### config.mk
export PLATFORM = ihp-sg13g2
export DESIGN_NAME = cfg_latch_loader_flat
export DESIGN_NICKNAME = d
export VERILOG_FILES = /design/src/rtl/cfg_latch_loader_if.sv /design/src/rtl/cfg_latch_loader.sv /design/src/flat_wrapper.sv
export SDC_FILE = /design/constraint.sdc
export NUM_CORES = 1
export LEC_CHECK = 0
export BUFFER_PORTS_ARGS = -buffer_cell sg13g2_buf_4
export CAP_MARGIN = 20
export CORE_MARGIN = 17
export CORE_UTILIZATION = 40
export DETAILED_ROUTE_END_ITERATION = 8
export HOLD_SLACK_MARGIN = 0.06
export PLACE_DENSITY_LB_ADDON = 0.15
export SLEW_MARGIN = 20
export SYNTH_ARGS = -nofsm -noshare
export SYNTH_HDL_FRONTEND = slang
export SYNTH_SLANG_ARGS = --single-unit
export TNS_END_PERCENT = 20
### constraint.sdc
create_clock -name clk -period 2.1 [get_ports clk]
set_input_delay 0.21 -clock clk [delete_from_list [all_inputs] [get_ports clk]]
set_output_delay 0.21 -clock clk [all_outputs]
set_load 0.01 [all_outputs]
### src/rtl/cfg_latch_loader_if.sv
// Serial config port plus the shared word bus / strobe lines toward the SLICEL latch column.
interface cfg_latch_loader_if #(
  parameter int MEM_SIZE   = 16,
  parameter int NUM_BLOCKS = 8
);
  logic                  start;
  logic                  cfg_valid;
  logic                  cfg_bit;
  logic                  cfg_ready;
  logic [MEM_SIZE-1:0]   config_in;
  logic [NUM_BLOCKS-1:0] comb_set;
  logic                  busy;
  logic                  done;
  logic                  err;

  modport master (output start, cfg_valid, cfg_bit,
                  input  cfg_ready, config_in, comb_set, busy, done, err);
  modport slave  (input  start, cfg_valid, cfg_bit,
                  output cfg_ready, config_in, comb_set, busy, done, err);
endinterface

### src/rtl/cfg_latch_loader.sv
// Serial-to-parallel loader committing one MEM_SIZE word per latch bank with a one-hot strobe.
// Optional per-word even parity check enabled by defining CFG_PARITY_EN.
module cfg_latch_loader #(
  parameter int MEM_SIZE   = 16,
  parameter int NUM_BLOCKS = 8
) (
  input  logic              clk,
  input  logic              rst_n,
  cfg_latch_loader_if.slave bus
);
  localparam int BLK_BITS = $clog2(NUM_BLOCKS);
  localparam int CNT_BITS = $clog2(MEM_SIZE);
  localparam logic [BLK_BITS-1:0] LAST_BLK = BLK_BITS'(NUM_BLOCKS - 1);
  localparam logic [CNT_BITS-1:0] LAST_BIT = CNT_BITS'(MEM_SIZE - 1);

`ifdef CFG_PARITY_EN
  typedef enum logic [2:0] {IDLE, SHIFT, PARITY, COMMIT, DONE} state_t;
`else
  typedef enum logic [1:0] {IDLE, SHIFT, COMMIT, DONE} state_t;
`endif

  state_t                state, state_n;
  logic [BLK_BITS-1:0]   blk_idx, blk_n;
  logic [CNT_BITS-1:0]   bit_cnt, cnt_n;
  logic [MEM_SIZE-1:0]   shreg, shreg_n, shifted;
  logic [MEM_SIZE-1:0]   config_q, config_n;
  logic [NUM_BLOCKS-1:0] strobe_q, strobe_n, onehot;
  logic                  ready_q, ready_n;
  logic                  busy_q, busy_n;
  logic                  done_q, done_n;
  logic                  accept;
`ifdef CFG_PARITY_EN
  logic                  err_q, err_n;
`endif

  assign accept  = bus.cfg_valid & ready_q;
  assign shifted = {shreg[MEM_SIZE-2:0], bus.cfg_bit};
  assign onehot  = NUM_BLOCKS'(1) << blk_idx;

  // Outputs are registered from next-state so the strobe lands on the edge that takes the last bit.
  always_comb begin
    state_n  = state;
    blk_n    = blk_idx;
    cnt_n    = bit_cnt;
    shreg_n  = shreg;
    config_n = config_q;
    strobe_n = '0;
`ifdef CFG_PARITY_EN
    err_n    = err_q;
`endif
    unique case (state)
      IDLE: if (bus.start) begin
        state_n = SHIFT;
        blk_n   = '0;
        cnt_n   = '0;
`ifdef CFG_PARITY_EN
        err_n   = 1'b0;
`endif
      end
      SHIFT: if (accept) begin
        shreg_n = shifted;
        cnt_n   = bit_cnt + 1'b1;
        if (bit_cnt == LAST_BIT) begin
`ifdef CFG_PARITY_EN
          state_n = PARITY;
`else
          state_n  = COMMIT;
          config_n = shifted;
          strobe_n = onehot;
`endif
        end
      end
`ifdef CFG_PARITY_EN
      PARITY: if (accept) begin
        if (^{shreg, bus.cfg_bit} == 1'b0) begin
          state_n  = COMMIT;
          config_n = shreg;
          strobe_n = onehot;
        end else begin
          // Bad word: skip its strobe and abort the whole load.
          state_n = DONE;
          err_n   = 1'b1;
        end
      end
`endif
      COMMIT: begin
        if (blk_idx == LAST_BLK) begin
          state_n = DONE;
        end else begin
          state_n = SHIFT;
          blk_n   = blk_idx + 1'b1;
          cnt_n   = '0;
        end
      end
      DONE:    state_n = IDLE;
      default: state_n = IDLE;
    endcase
`ifdef CFG_PARITY_EN
    ready_n = (state_n == SHIFT) || (state_n == PARITY);
`else
    ready_n = (state_n == SHIFT);
`endif
    busy_n = (state_n != IDLE);
    done_n = (state_n == DONE);
  end

  always_ff @(posedge clk or negedge rst_n) begin
    if (!rst_n) begin
      state    <= IDLE;
      blk_idx  <= '0;
      bit_cnt  <= '0;
      shreg    <= '0;
      config_q <= '0;
      strobe_q <= '0;
      ready_q  <= 1'b0;
      busy_q   <= 1'b0;
      done_q   <= 1'b0;
`ifdef CFG_PARITY_EN
      err_q    <= 1'b0;
`endif
    end else begin
      state    <= state_n;
      blk_idx  <= blk_n;
      bit_cnt  <= cnt_n;
      shreg    <= shreg_n;
      config_q <= config_n;
      strobe_q <= strobe_n;
      ready_q  <= ready_n;
      busy_q   <= busy_n;
      done_q   <= done_n;
`ifdef CFG_PARITY_EN
      err_q    <= err_n;
`endif
    end
  end

  assign bus.cfg_ready = ready_q;
  assign bus.config_in = config_q;
  assign bus.comb_set  = strobe_q;
  assign bus.busy      = busy_q;
  assign bus.done      = done_q;
`ifdef CFG_PARITY_EN
  assign bus.err       = err_q;
`else
  assign bus.err       = 1'b0;
`endif

endmodule

### src/flat_wrapper.sv
// flat-port wrapper written by rule: the top's interface ports become plain ports
module cfg_latch_loader_flat 
#(
  parameter int MEM_SIZE   = 16,
  parameter int NUM_BLOCKS = 8
)
  (clk, rst_n, bus_start, bus_cfg_valid, bus_cfg_bit, bus_cfg_ready, bus_config_in, bus_comb_set, bus_busy, bus_done, bus_err);
  cfg_latch_loader_if #(.MEM_SIZE(MEM_SIZE), .NUM_BLOCKS(NUM_BLOCKS)) bus_i ();
  input  logic clk;
  input  logic rst_n;
  input wire logic [$bits(bus_i.start)-1:0] bus_start;
  input wire logic [$bits(bus_i.cfg_valid)-1:0] bus_cfg_valid;
  input wire logic [$bits(bus_i.cfg_bit)-1:0] bus_cfg_bit;
  output wire logic [$bits(bus_i.cfg_ready)-1:0] bus_cfg_ready;
  output wire logic [$bits(bus_i.config_in)-1:0] bus_config_in;
  output wire logic [$bits(bus_i.comb_set)-1:0] bus_comb_set;
  output wire logic [$bits(bus_i.busy)-1:0] bus_busy;
  output wire logic [$bits(bus_i.done)-1:0] bus_done;
  output wire logic [$bits(bus_i.err)-1:0] bus_err;
  assign bus_i.start = bus_start;
  assign bus_i.cfg_valid = bus_cfg_valid;
  assign bus_i.cfg_bit = bus_cfg_bit;
  assign bus_cfg_ready = bus_i.cfg_ready;
  assign bus_config_in = bus_i.config_in;
  assign bus_comb_set = bus_i.comb_set;
  assign bus_busy = bus_i.busy;
  assign bus_done = bus_i.done;
  assign bus_err = bus_i.err;
  cfg_latch_loader #(.MEM_SIZE(MEM_SIZE), .NUM_BLOCKS(NUM_BLOCKS)) u_core (.clk(clk), .rst_n(rst_n), .bus(bus_i));
endmodule
# == Yosys cells after proc, flatten, opt, wreduce, memory -nomap -nowiden ==
# Index checks and enable logic that the tools add are counted.
# word_totals
romBits,0
ff_bits,51
inputBits,5
n_memories,0
latchBits,0
word_cells,46
output_inout_bits,28
ramBits,0
# classes
n_reduce_logical,8
bitwise_logic,1
eq_ne,10
multipliers,0
shift,1
n_mux,15
order_cmp,0
n_div,0
n_addsub,2
# ops
op,count
8-bit two-way mux,3
4-bit two-way mux,3
4-bit case mux with 3 select lines,1
2-bit two-way mux,4
2-bit case mux with 4 select lines,1
1-bit by 3-bit left shift with 8-bit output (first input constant),1
2-bit equality test (second input constant),3
3-bit two-way mux,2
3-bit case mux with 2 select lines,1
3-bit AND reduction,2
4-bit by 1-bit adder with 4-bit output (second input constant),1
2-bit by 1-bit equality test with 1-bit output (second input constant),2
4-bit equality test (second input constant),1
2-bit inequality test (second input constant),2
4-bit AND reduction,1
2-bit nonzero test,2
3-bit by 1-bit adder with 3-bit output (second input constant),1
3-bit equality test (second input constant),1
3-bit nonzero test,1
2-bit zero test,1
2-bit by 1-bit inequality test with 1-bit output (second input constant),1
2-bit AND reduction,1
1-bit AND,1

# == Longest topological paths before layout ==
# depth
word_depth,5
mapped_depth,7
mapped_depth_nobuf,4

# == Worst setup path after synthesis ==
# OpenSTA, ideal clock, no wires.
# synth_path
path_kind,flip-flop to flip-flop
from,register u_core.state[1]
to,register u_core.config_q[10] (netlist: u_core.bus.config_in[10])
path_stages_with_launch,6
required_time_ns,1.982
path_buffers,2
slack_ns,1.114
synth_period_minus_slack_ns,0.986
t_arrival_ns,0.868
path_cell_list,dfrbpq_1 > nand2b_2 > or4_1 > buf_8 > buf_16 > mux2_1
# synth_between
elab_chain_len,2
# synth_lines
item,line_no,rtl
start: declaration,cfg_latch_loader.sv:22,"state_t state, state_n;"
start signal: assignment,cfg_latch_loader.sv:122,state <= state_n;
2-bit by 1-bit equality test with 1-bit output,cfg_latch_loader.sv:51,unique case (state)
3-bit AND reduction (no source line),n/a,
end signal: assignment,cfg_latch_loader.sv:126,config_q <= config_n;
end: declaration,cfg_latch_loader.sv:26,"logic [MEM_SIZE-1:0] config_q, config_n;"
# Every way passes these cells.
# A chain may end at the register's enable or synchronous reset.

# == Worst setup path in the final report ==
# layout_path
from,register u_core.bit_cnt[0]
to,register u_core.config_q[0] (netlist: u_core.bus.config_in[0])
# layout_between
elab_chain_len,2
# layout_lines
item,line_no,rtl
start: declaration,cfg_latch_loader.sv:24,"logic [CNT_BITS-1:0] bit_cnt, cnt_n;"
start signal: assignment,cfg_latch_loader.sv:124,bit_cnt <= cnt_n;
4-bit equality test,cfg_latch_loader.sv:63,if (bit_cnt == LAST_BIT) begin
3-bit AND reduction (no source line),n/a,
# Every way passes these cells.

==> implementation parameters <==
Parameter                              Value

Power and ir drop
  Leak pwr    328 nW
  P per Cell Area    655 mW/mm^2
  Int Power    0.00229 W
  Switching power    0.000593 W
  Clock share of power    0.130
  Part of the total power dissipated in sequential elements    0.662
  Sw frac    0.205
  Maximum resistive drop on vdd    0.00259 V
  Combinational Power Share    0.209

Synth
  Post-synth net total    157
  Number of register bits inferred by synthesis    51
  Count of cell types in the netlist    27
  Netlist area before placement    0.00384 mm^2
  Average cell area after synthesis    25.3 um^2
  Most used standard cell by instance count after synthesis    sg13g2_dfrbpq_1
  Commonest cells in the netlist    sg13g2_dfrbpq_1 (51), sg13g2_mux2_1 (26), sg13g2_nand2_1 (9), sg13g2_a21oi_1 (7)
  Sequential share of the synthesized area    0.650
  Largest cells by area after synthesis    sg13g2_dfrbpq_1 (65%), sg13g2_mux2_1 (12%), sg13g2_mux2_2 (3.1%)
  Largest area contributor in the synthesized netlist    sg13g2_dfrbpq_1
  Top-area cell type share of the netlist area    0.650
  Yosys warnings    1
  Most used flip-flop cell after synthesis    sg13g2_dfrbpq_1
  Synth Instances    152

Critical path
  Worst setup path startpoint    u_core.bit_cnt[0]
  Startpoint type of the worst setup path    flop
  Data arrival time at the worst-slack endpoint    1.34 ns
  Reg2reg setup slack    0.89 ns
  Kind of critical path    reg -> reg
  Reg-to-Reg Start    u_core.bit_cnt[0]
  Crit end category    flop
  Data required time at the worst endpoint    2.22 ns
  Maximum fanout along the worst path    8

Detailed routing
  Average routed wire per standard cell    26.9 um
  Pre-antenna DRT Iters    4
  Post-detailed-route count of antenna-violating nets    0
  Routed via count    1227
  Drt total wl    5490 um
  Iteration-0 DRC Markers    36
  Average via count per standard cell    6.01
  DRC violations left    0

Timing
  F_max    823 MHz
  Setup repair after global routing missed its margin    false
  Number of max-slew violations in the final report    0
  Final setup violating endpoints    0
  Post-route minimum period    1.21 ns
  Pins over their fanout limit    0
  Worst Clk Skew    0.00548 ns
  Max_slew headroom    0.872
  Sum of negative setup slack    0 ns
  Post-layout worst setup margin    0.885 ns
  Final number of hold-violating endpoints    0
  Measured slew at the worst slew-check pin    0.320 ns
  Hold slack final    0.171 ns
  Final Cycle Share    0.579

Placement
  Count of port buffers added during placement    31
  Total placed cells including tap cells    190
  Placed wire-length estimate after detailed placement    4160 um
  Post-place setup slack    0.882 ns
  Final weighted congestion in routability-driven placement    0.459

Cells and area
  Area delta synth->final    14.5%
  Number of filler instances in the final layout    518
  Proportion of layout cells with a drive suffix above 1    0.265
  Final net count    206
  Number of antenna repair diodes    0
  Final Non-Filler Cells    204

CTS
  Cts bufs inserted    9
  Number of buffers on the longest clock path    2
  Clock tree from TritonCTS    done
  Root Buffer Master    sg13g2_buf_4
  Clock transition at the registers of the reported paths    0.05 ns
  H-tree Lvls    3
  Total of cells resized after clock tree synthesis    0
  Clock insertion delay at the later pin of the skew report    0.24 ns
  Setup bufs post-CTS    0
  Clock sinks    51
  Hold Buf Count CTS    0

Global routing
  Pin count of the biggest net entering global routing    9
  First-pass GRT wire length    8600 um
  Global routing usage summed across all routing layers    0.0465
  Number of global-route vias before repair    1339
  Initial antenna violation count    0
  Total grt overflow    0

Floorplanning
  Die footprint    0.0174 mm^2
  Taps Inserted    0
  Initial core utilization    0.418
  Y dimension of the die    132 um
  Count of pins on the block boundary    33
  Horizontal die dimension    132 um
  FP Rows    25
  Core region area    0.00921 mm^2

Min path
  Start point of the worst min-delay path    bus_cfg_bit
  Worst hold-check path type    in -> reg

Run
  Number of max-capacitance violations reported    0

Outcome
  Outcome    finished, final reports clean
## layout by cell type (no fill, tap or decap), drive strengths merged
cell type / Yosys / final
inv: 6 / 11
a221oi: 1 / 1
and3: 1 / 1
nand3: 4 / 4
mux2: 32 / 32
or4: 1 / 1
nor2: 3 / 3
tielo: 1 / 1
nand2: 9 / 9
nand3b: 1 / 1
buf: 8 / 55
nand4: 2 / 2
a21oi: 7 / 7
dfrbpq: 51 / 51
nand2b: 6 / 6
nor4: 4 / 4
nor3: 6 / 6
a22oi: 2 / 2
o21ai: 4 / 4
nor2b: 3 / 3
## per-stage QoR
stage | total power, W | util | area, um^2
2_1_floorplan | 0.00230 | - | 3840
3_3_place_gp | 0.00252 | 0.461 | 4250
3_5_place_dp | 0.00254 | 0.461 | 4250
4_1_cts | 0.00291 | 0.478 | 4400
5_1_grt | 0.00302 | 0.478 | 4400
6_report | 0.00289 | 0.478 | 4400
## registers in the layout, summed over array words and instances, names as in the netlist
register	flops
u_core.bit_cnt	4
u_core.blk_idx	3
u_core.bus.busy	1
u_core.bus.cfg_ready	1
u_core.bus.comb_set	8
u_core.bus.config_in	16
u_core.bus.done	1
u_core.shreg	15
u_core.state	2
## area by class of cell
class | count | area (um^2) | area share
clock buffer | 9 | 131 | 0.0297
clock inverter | 5 | 27.2 | 0.00618
multi-input combinational | 86 | 1140 | 0.260
tie | 1 | 7.26 | 0.00165
inverter | 6 | 32.7 | 0.00742
timing repair buffer | 46 | 562 | 0.128
sequential | 51 | 2500 | 0.567
## worst max-delay path, cell delays in order (launching register included)
cell and delay [ns]:
sg13g2_dfrbpq_1 0.25, sg13g2_nand3_1 0.16, sg13g2_or4_1 0.30, sg13g2_buf_1 0.21, sg13g2_mux2_2 0.18
## power by group through the flow
stage / clock (W) / sequential (W) / combinational, W
2_1_floorplan: 0 / 0.00191 / 0.000395
3_3_place_gp: 0 / 0.00193 / 0.000596
3_5_place_dp: 0 / 0.00194 / 0.000609
4_1_cts: 0.000385 / 0.00192 / 0.000611
5_1_grt: 0.000416 / 0.00195 / 0.000654
6_report: 0.000374 / 0.00191 / 0.000603
## path summary, 6_finish.rpt
kind | to | depth (start not counted)
min in group asynchronous | u_core.bit_cnt[3] | 1
min reg2reg | u_core.bus.config_in[5] | 1
max in group asynchronous | u_core.shreg[7] | 3
min | u_core.shreg[0] | 2
max | u_core.bus.config_in[0] | 4
max reg2reg | u_core.bus.config_in[0] | 4
## routing by layer
| layer | wire [um] | vias to the layer above | track usage | part of all wire |
|---|---|---|---|---|
| Metal5 | 0 | - | 0 | 0 |
| Metal4 | 14 | 0 | 0 | 0.0026 |
| Metal3 | 2380 | 6 | 0.0713 | 0.43 |
| Metal2 | 3090 | 552 | 0.121 | 0.56 |
| Metal1 | - | 669 | - | - |
## logic make-up (layout without fill, tap and decap cells)
logic type | count (synthesis) | count (layout) | share of synthesized area
compound gates | 14 | 14 | 0.0354
buf+inv | 14 | 66 | 0.0505
flops | 51 | 51 | 0.650
mux | 32 | 32 | 0.154
other cells | 1 | 1 | 0.00189
simple gates | 40 | 40 | 0.109
No activity file was read; power rests on OpenSTA's default activity.
